===== config.mk =====
export PLATFORM = asap7
export DESIGN_NAME = stochastic_adc_offset_cal
export DESIGN_NICKNAME = d
export VERILOG_FILES = /design/src/rtl/stochastic_adc_offset_cal.sv
export SDC_FILE = /design/constraint.sdc
export NUM_CORES = 1
export LEC_CHECK = 0
export BUFFER_PORTS_ARGS = -buffer_cell BUFx2_ASAP7_75t_R
export CAP_MARGIN = 20
export CORE_ASPECT_RATIO = 1.2
export CORE_MARGIN = 0.5
export CORE_UTILIZATION = 65
export CORNER = BC
export CTS_CLUSTER_DIAMETER = 25
export DETAILED_ROUTE_END_ITERATION = 16
export PLACE_DENSITY = 0.95
export SYNTH_ARGS = -nofsm -noshare
export SYNTH_HDL_FRONTEND = slang
export SYNTH_SLANG_ARGS = --single-unit

===== constraint.sdc =====
# times in ps, capacitances in fF
create_clock -name clk_adder -period 750 [get_ports clk_adder]
set_input_delay 225 -clock clk_adder [delete_from_list [all_inputs] [get_ports clk_adder]]
set_output_delay 225 -clock clk_adder [all_outputs]
set_load 10 [all_outputs]

===== src/rtl/stochastic_adc_offset_cal.sv =====
`default_nettype none
// ============================================================================
//  Module      : stochastic_adc_offset_cal
//  Description : Background offset-trim sequencer for one stochastic ADC
//                slice. It averages the signed adder result and steps the
//                P-side V2T trim code until the mean falls inside a dead band.
//  Revision    : 1.0 - initial release
// ============================================================================
module stochastic_adc_offset_cal #(
    parameter int Nadc     = 8,
    parameter int Nctl_v2t = 5,
    parameter int Navg_max = 10,
    parameter int Nflip    = 3
) (
    input  logic                clk_adder,
    input  logic                rstb,
    input  logic                start,
    input  logic                abort,
    input  logic [Nadc-1:0]     adder_out,
    input  logic                sign_out,
    input  logic [Nctl_v2t-1:0] init_ctl_p,
    input  logic [Nctl_v2t-1:0] init_ctl_n,
    input  logic [3:0]          avg_log2,
    input  logic [7:0]          settle_cycles,
    input  logic [Nadc-1:0]     deadband,
    input  logic [7:0]          max_iter,
    output logic [Nctl_v2t-1:0] ctl_v2t_p,
    output logic [Nctl_v2t-1:0] ctl_v2t_n,
    output logic                busy,
    output logic                done,
    output logic                cal_err,
    output logic [Nadc:0]       mean_out
);

    localparam int ACC_W  = Nadc + 1 + Navg_max;
    localparam int CNT_W  = Navg_max + 1;
    localparam int FLIP_W = $clog2(Nflip + 1);

    localparam logic [3:0]          C_AVG_MAX  = 4'(Navg_max);
    localparam logic [FLIP_W-1:0]   C_NFLIP    = FLIP_W'(Nflip);
    localparam logic [Nctl_v2t-1:0] C_CODE_MAX = '1;
    localparam logic [Nctl_v2t-1:0] C_CODE_ONE = Nctl_v2t'(1);

    typedef enum logic [2:0] {
        S_IDLE   = 3'd0,
        S_LOAD   = 3'd1,
        S_SETTLE = 3'd2,
        S_ACCUM  = 3'd3,
        S_DECIDE = 3'd4,
        S_DONE   = 3'd5
    } state_t;

    state_t                     r_state;
    logic [Nctl_v2t-1:0]        r_ctl_p;
    logic [Nctl_v2t-1:0]        r_ctl_n;
    logic                       r_busy;
    logic                       r_done;
    logic                       r_cal_err;
    logic signed [Nadc:0]       r_mean;
    logic signed [ACC_W-1:0]    r_acc;
    logic [CNT_W-1:0]           r_acc_cnt;
    logic [7:0]                 r_settle_cnt;
    logic [3:0]                 r_avg_log2;
    logic [7:0]                 r_iter;
    logic [FLIP_W-1:0]          r_flip;
    logic                       r_dir_down;
    logic                       r_dir_valid;

    logic [3:0]                 w_avg_clamped;
    logic [3:0]                 w_len_sel;
    logic [CNT_W-1:0]           w_acc_len_m1;
    logic signed [Nadc:0]       w_mag;
    logic signed [Nadc:0]       w_sample;
    logic signed [ACC_W-1:0]    w_sample_ext;
    logic signed [ACC_W-1:0]    w_acc_sum;
    logic signed [Nadc:0]       w_mean;
    logic signed [Nadc+1:0]     w_mean_ext;
    logic signed [Nadc+1:0]     w_db_pos;
    logic signed [Nadc+1:0]     w_db_neg;
    logic                       w_above;
    logic                       w_below;
    logic                       w_sat;
    logic [Nctl_v2t-1:0]        w_step_p;
    logic [FLIP_W-1:0]          w_flip_next;
    logic [7:0]                 w_iter_next;
    logic                       w_flip_hit;
    logic                       w_iter_hit;

    assign w_avg_clamped = (avg_log2 > C_AVG_MAX) ? C_AVG_MAX : avg_log2;

    // LOAD may jump straight into ACCUM before r_avg_log2 has been captured
    assign w_len_sel    = (r_state == S_LOAD) ? w_avg_clamped : r_avg_log2;
    assign w_acc_len_m1 = (CNT_W'(1) << w_len_sel) - CNT_W'(1);

    assign w_mag        = {1'b0, adder_out};
    assign w_sample     = sign_out ? w_mag : -w_mag;
    assign w_sample_ext = {{(ACC_W-Nadc-1){w_sample[Nadc]}}, w_sample};
    assign w_acc_sum    = r_acc + w_sample_ext;

    // Arithmetic shift rounds toward minus infinity; result always fits Nadc+1
    assign w_mean     = (Nadc+1)'(r_acc >>> r_avg_log2);
    assign w_mean_ext = {w_mean[Nadc], w_mean};
    assign w_db_pos   = {2'b00, deadband};
    assign w_db_neg   = -w_db_pos;
    assign w_above    = (w_mean_ext > w_db_pos);
    assign w_below    = (w_mean_ext < w_db_neg);

    assign w_sat = (w_above && (r_ctl_p == '0)) ||
                   (w_below && (r_ctl_p == C_CODE_MAX));
    assign w_step_p = w_above ? (r_ctl_p - C_CODE_ONE) : (r_ctl_p + C_CODE_ONE);

    assign w_flip_next = (r_dir_valid && (r_dir_down != w_above)) ?
                         (r_flip + FLIP_W'(1)) : '0;
    assign w_iter_next = r_iter + 8'd1;
    assign w_flip_hit  = (w_flip_next >= C_NFLIP);
    assign w_iter_hit  = (max_iter != 8'd0) && (w_iter_next == max_iter);

    always_ff @(posedge clk_adder or negedge rstb) begin
        if (!rstb) begin
            r_state      <= S_IDLE;
            r_ctl_p      <= '0;
            r_ctl_n      <= '0;
            r_busy       <= 1'b0;
            r_done       <= 1'b0;
            r_cal_err    <= 1'b0;
            r_mean       <= '0;
            r_acc        <= '0;
            r_acc_cnt    <= '0;
            r_settle_cnt <= '0;
            r_avg_log2   <= '0;
            r_iter       <= '0;
            r_flip       <= '0;
            r_dir_down   <= 1'b0;
            r_dir_valid  <= 1'b0;
        end else if (abort && (r_state != S_IDLE)) begin
            r_state <= S_IDLE;
            r_busy  <= 1'b0;
            r_done  <= 1'b0;
        end else begin
            case (r_state)
                S_IDLE: begin
                    if (start) begin
                        r_state <= S_LOAD;
                    end
                end
                S_LOAD: begin
                    r_ctl_p     <= init_ctl_p;
                    r_ctl_n     <= init_ctl_n;
                    r_iter      <= '0;
                    r_flip      <= '0;
                    r_dir_down  <= 1'b0;
                    r_dir_valid <= 1'b0;
                    r_cal_err   <= 1'b0;
                    r_done      <= 1'b0;
                    r_busy      <= 1'b1;
                    r_avg_log2  <= w_avg_clamped;
                    if (settle_cycles == 8'd0) begin
                        r_state   <= S_ACCUM;
                        r_acc     <= '0;
                        r_acc_cnt <= w_acc_len_m1;
                    end else begin
                        r_state      <= S_SETTLE;
                        r_settle_cnt <= settle_cycles - 8'd1;
                    end
                end
                S_SETTLE: begin
                    if (r_settle_cnt == 8'd0) begin
                        r_state   <= S_ACCUM;
                        r_acc     <= '0;
                        r_acc_cnt <= w_acc_len_m1;
                    end else begin
                        r_settle_cnt <= r_settle_cnt - 8'd1;
                    end
                end
                S_ACCUM: begin
                    r_acc <= w_acc_sum;
                    if (r_acc_cnt == '0) begin
                        r_state <= S_DECIDE;
                    end else begin
                        r_acc_cnt <= r_acc_cnt - CNT_W'(1);
                    end
                end
                S_DECIDE: begin
                    r_mean <= w_mean;
                    if (!w_above && !w_below) begin
                        r_state   <= S_DONE;
                        r_done    <= 1'b1;
                        r_cal_err <= 1'b0;
                        r_busy    <= 1'b0;
                    end else if (w_sat) begin
                        r_state   <= S_DONE;
                        r_done    <= 1'b1;
                        r_cal_err <= 1'b1;
                        r_busy    <= 1'b0;
                    end else begin
                        r_ctl_p     <= w_step_p;
                        r_dir_down  <= w_above;
                        r_dir_valid <= 1'b1;
                        r_flip      <= w_flip_next;
                        r_iter      <= w_iter_next;
                        if (w_flip_hit || w_iter_hit) begin
                            // Oscillating around the target counts as converged
                            r_state   <= S_DONE;
                            r_done    <= 1'b1;
                            r_cal_err <= !w_flip_hit;
                            r_busy    <= 1'b0;
                        end else if (settle_cycles == 8'd0) begin
                            r_state   <= S_ACCUM;
                            r_acc     <= '0;
                            r_acc_cnt <= w_acc_len_m1;
                        end else begin
                            r_state      <= S_SETTLE;
                            r_settle_cnt <= settle_cycles - 8'd1;
                        end
                    end
                end
                S_DONE: begin
                    if (start) begin
                        r_state <= S_LOAD;
                    end
                end
                default: begin
                    r_state <= S_IDLE;
                    r_busy  <= 1'b0;
                end
            endcase
        end
    end

    assign ctl_v2t_p = r_ctl_p;
    assign ctl_v2t_n = r_ctl_n;
    assign busy      = r_busy;
    assign done      = r_done;
    assign cal_err   = r_cal_err;
    assign mean_out  = r_mean;

endmodule
`default_nettype wire


# After elaboration in Yosys (flattened, before gate mapping)
# Index checks and enable logic that the tools add are counted.
[totals] reg_bits=79 wordCells=149 out_inout_bits=22 in_bits=51
[op_classes] reduce_logical=34 n_addsub=11 shifts=2 eq_ne=20 mux=62 bitwise_logic=1 magnitude_cmp=4
[op_table] operator="$mux W19" count=5
[op_table] operator="$pmux W19 S4" count=1
[op_table] operator="$mux W11" count=6
[op_table] operator="$mux W8" count=7
[op_table] operator="$pmux W11 S4" count=1
[op_table] operator="$pmux W8 S3" count=1
[op_table] operator="$mux W3" count=7
[op_table] operator="$add A19 B9 Y19" count=1
[op_table] operator="$sshr A19 B4 Y9" count=1
[op_table] operator="$logic_not A8 Y1" count=2
[op_table] operator="$mux W1" count=16
[op_table] operator="$pmux W8 S2" count=1
[op_table] operator="$sub A8 B1 Y8 const B" count=2
[op_table] operator="$mux W5" count=3
[op_table] operator="$pmux W3 S5" count=1
[op_table] operator="$ne A2 B2 Y1 const B" count=6
[op_table] operator="$reduce_and A6 Y1" count=2
[op_table] operator="$logic_not A11 Y1" count=1
[op_table] operator="$shl A1 B4 Y11 const A" count=1
[op_table] operator="$sub A11 B1 Y11 const B" count=1
[op_table] operator="$sub A11 B2 Y11 const B" count=1
[op_table] operator="$lt A9 B10 Y1" count=1
[op_table] operator="$neg A8 Y10" count=1
[op_table] operator="$pmux W5 S2" count=1
[op_table] operator="41 further kinds" count=64

# Depth between registers and ports, before layout
[logic_depth] depth_word=12 mapped_depth=19 mapped_depth_nobuf=16

# Worst setup path before layout
# OpenSTA, ideal clock, no wires.
[synth_timing] kind="input port to flip-flop" from="input sign_out" to="register r_acc[11]" t_arrival_ps=568.3 setup_ps=15.2 t_required_ps=734.8 cell_stages=17 setup_slack_ps=166.5 n_path_buf=1 path_cell_list="BUFx2 INVx1 NAND2x1 XNOR2x2 FAx1 FAx1 INVx1 AO21x1 OA221x2 OA31x2 OA211x2 OR3x1 AND2x2 AO32x1 XNOR2x2 OR4x1 OAI21x1"
[synth_between] elab_chain_cells=3
[synth_rtl] element="start, declared" line="20" source="input logic sign_out,"
[synth_rtl] element="$mux W9" line="96" source="assign w_sample = sign_out ? w_mag : -w_mag;"
[synth_rtl] element="$add A19 B9 Y19" line="98" source="assign w_acc_sum = r_acc + w_sample_ext;"
[synth_rtl] element="$pmux W19 S4" line="140" source="case (r_state)"
[synth_rtl] element="end signal, assigned" line="176" source="r_acc <= w_acc_sum;"
[synth_rtl] element="end, declared" line="60" source="logic signed [ACC_W-1:0] r_acc;"
# No other way between the ends.
# A chain may end at the register's enable or synchronous reset.

# Worst setup path after layout
[layout_timing] from="register r_avg_log2[0]" to="register r_acc[9]"
[layout_between] elab_chain_cells=9 word_cells_on_any_way=18 classes_between="order compare: 3; eq/ne: 4; shift: 1; mux: 1; reduce/logical: 9"
[layout_rtl] element="start, declared" line="63" source="logic [3:0] r_avg_log2;"
[layout_rtl] element="start signal, assigned" line="156" source="r_avg_log2 <= w_avg_clamped;"
[layout_rtl] element="$sshr A19 B4 Y9 *" line="101" source="assign w_mean = (Nadc+1)'(r_acc >>> r_avg_log2);"
[layout_rtl] element="$gt A9 B9 Y1" line="105" source="assign w_above = (w_mean_ext > w_db_pos);"
[layout_rtl] element="$ne A1 B1 Y1" line="112" source="assign w_flip_next = (r_dir_valid && (r_dir_down != w_above)) ?"
[layout_rtl] element="$logic_and A1 B1 Y1" line="112"
[layout_rtl] element="$mux W2" line="112"
[layout_rtl] element="$ge A2 B2 Y1" line="115" source="assign w_flip_hit = (w_flip_next >= C_NFLIP);"
[layout_rtl] element="$logic_or A1 B1 Y1" line="201" source="if (w_flip_hit || w_iter_hit) begin"
[layout_rtl] element="$ne A2 B2 Y1 (no line)"
[layout_rtl] element="$reduce_and A6 Y1 (no line) *"
# Mark *: on every way between the ends. The rest lies on a longest branch, timed or not.

==> results.ini <==
[outcome]
status=completed

[yosys]
yosysSeqAreaShare_pct=25.55
ys_warn_count=1
synth_seq_cells=79
synth_cell_types=49
synth-compound-area-share_pct=31.10
syn-cell-area_um2=117.2
netlist_instances=932
synth_comb_area_leader=compound AO/OA/AOI/OAI gates
yosys.area_share.simple_pct=28.07
synth_area_per_cell_um2=0.1257
synthAdderAreaFrac_pct=1.368
synthArstFlopShare_pct=100.0
synth_ff_type=DFFASRHQNx1
synth_xor_area_share_pct=5.748

[worst_setup_path]
worstPathMaxFanout=32
arrival_ps=618
crit_type=reg -> reg
r2r-start=r_avg_log2[0]
reg2reg_depth=12
endpoint=r_acc[9]
rr_endpoint=r_acc[9]
cp-startpoint=r_avg_log2[0]
rrSetupSlack_ps=168
start_kind=flop
cp-end-kind=flop
crit_required_ps=786

[routing]
post_drt_wl_per_cell_um=1.982
avgViaCountPerCell=7.957
drcViolationCount=0
dr.pass1.iters=4
drt_iter0_markers=245
vias=9150
ant_nets=0
drt-total-wl_um=2279

[layout]
post-route-util_pct=71.09
diodes=0
areaGrowthSynthToFinish_pct=7.937
multi_input_area_um2=77.68
drive_gt1_share_pct=31.48
regArea_um2=29.95
nNetsFinal=1092
n_fill_cell=875

[cts]
cts_buffer_depth=2
cts.sinks=79
cts.clk_slew.worst_paths_ps=21
cts_inserted_buffers=9
cts_setup_buffers=0
holdBufCountCts=0
clock_latency_ps=51
cts_root_buffer=BUFx4
cts_max_level=3
cts_tree=done
cts_resized=0

[sta]
setup_viol=0
fin_crit_sh_pct=77.58
clock_skew_ps=4.286
max_slew_margin_pct=47.93
fin_crit_ps=581.9
hold_viol=0
clock.fmax_mhz=1719
rsz0062_at_grt=no
max_slew.worst_pin.slew_ps=166.6
finalMaxSlewViolations=0
setup-tns-final_ps=0

[pwr]
p_per_area_nw_per_um2=12970
p_clk_share_pct=6.5
p_sw_w=0.0008314
ir_drop_mv=3.533
p_int_w=0.0008091
seqPwrFrac_pct=21.3
power_frac_comb_pct=72.2
leakage_nw=68.25
swShare_pct=50.68

[placement]
place_hpwl_um=1750
routabilityCongestion=0.5660
io_buffers=72

[grt]
grt_pass1_wl_um=3745
grt_pass1_vias=8245
overflow=0
grt_max_degree=63
grt_util_all_layers_pct=13.51

[floorplanning]
rows=54
initial_utilization_pct=65.86
core_um2=177.9
dieWidth_um=13.26
die-area_um2=208.2
fp.dieH_um=15.71
ioPinCount=73

[flow_run]
drv_cap=0

[worst_hold_path]
hold_class=reg -> reg

## layer usage
metal  vias to the layer above  routed length (um)  GRT usage (%)
M2                        4934                 726          28.96
M7                           -                   0              0
M6                           0                   2              0
M3                         670                1253          30.82
M5                           2                  54          3.047
M1                        3474                   -              -
M4                          70                 242          2.303
## worst min path at each step
stage / depth (start not counted) / end / from / slack (ps)
after CTS: 1 / mean_out[0] / mean_out[0] / 40
after detailed placement: 1 / mean_out[0] / mean_out[0] / 40
after global placement: 1 / mean_out[0] / mean_out[0] / 39
final: 1 / mean_out[0] / mean_out[0] / 39
after global routing: 1 / mean_out[0] / mean_out[0] / 41
after floorplan: 1 / mean_out[1] / mean_out[1] / 38
## state kept, by name, indices dropped and copies added (netlist names)
signal,count
r_acc,19
r_acc_cnt,11
mean_out,9
r_iter,8
r_settle_cnt,8
ctl_v2t_n,5
ctl_v2t_p,5
r_avg_log2,4
r_state,3
r_flip,2
busy,1
cal_err,1
done,1
r_dir_down,1
r_dir_valid,1
## Yosys cell counts (16+ instances only)
master	n	area [um2]
INVx1	103	4.505
OR3x1	45	3.937
BUFx2	42	3.062
NOR2x1	45	3.937
AND3x1	41	3.587
AO21x1	68	5.949
AOI21x1	16	1.866
AND4x1	16	1.633
AND2x2	61	5.336
DFFASRHQNx1	79	29.95
OA211x2	28	3.266
AO32x1	16	1.866
OR4x1	24	2.449
XNOR2x2	34	5.453
OA21x2	50	5.103
NAND2x1	55	4.811
OAI21x1	31	3.616
## area by class of cell
cell class	instances	area share, %
Multi-Input combinational cell	690	61.41
Sequential cell	79	23.67
Timing Repair Buffer	74	4.288
Inverter	104	3.608
Tie cell	79	2.732
Tap cell	108	2.490
Clock inverter	7	1.072
Clock buffer	9	0.7261
## cells by family (layout without fill, tap and decap cells)
logic type      Yosys count  count (layout)
xor+xnor                 42              42
other cells               1              79
compound gates          297             297
simple gates            341             341
flops                    79              79
fa+ha+maj                10              10
buf+inv                 162             194
## per-stage QoR
step	power, W	worst slack (ps)	hold slack (ps)	cell area [um2]	cells
floorplan	0.001435	166.5	38.08	120.6	1010
global placement	0.001505	140.3	39.36	124.2	1134
detailed placement	0.001523	136.0	39.65	124.2	1134
CTS	0.001628	182.2	39.60	126.5	1150
global route	0.001691	156.1	41.30	126.5	1150
finish	0.001640	168.1	39.48	126.5	1150
## critical path, stage by stage (launching register included)
cell,delay [ps]
DFFASRHQNx1,96
INVx1,65
OA211x2,57
OA211x2,29
AO21x1,17
OR5x1,31
OR5x1,42
NOR3x1,19
OA21x2,36
AO22x2,27
OA31x2,57
OR2x6,40
AO221x1,23
## placed cells by master, fill, tap and decap left out, types with 16 or more instances in the layout
master,Yosys,layout
INVx1,103,103
DFFASRHQNx1,79,79
TIEHIx1,1,79
BUFx2,42,72
AO21x1,68,68
AND2x2,61,61
NAND2x1,55,55
OA21x2,50,50
OR3x1,45,45
NOR2x1,45,45
AND3x1,41,41
XNOR2x2,34,34
OAI21x1,31,31
OA211x2,28,28
OR4x1,24,24
AO32x1,16,16
AOI21x1,16,16
AND4x1,16,16
## power groups by stage
stage / Clock, W / Combinational, W / Sequential [W]
4_1_cts: 0.000106 / 0.00118 / 0.000347
5_1_grt: 0.000112 / 0.00123 / 0.000354
3_3_place_gp: 0 / 0.00115 / 0.000350
3_5_place_dp: 0 / 0.00117 / 0.000351
6_report: 0.000106 / 0.00119 / 0.000349
2_1_floorplan: 0 / 0.00114 / 0.000297
No activity file was read; power rests on OpenSTA's default activity.
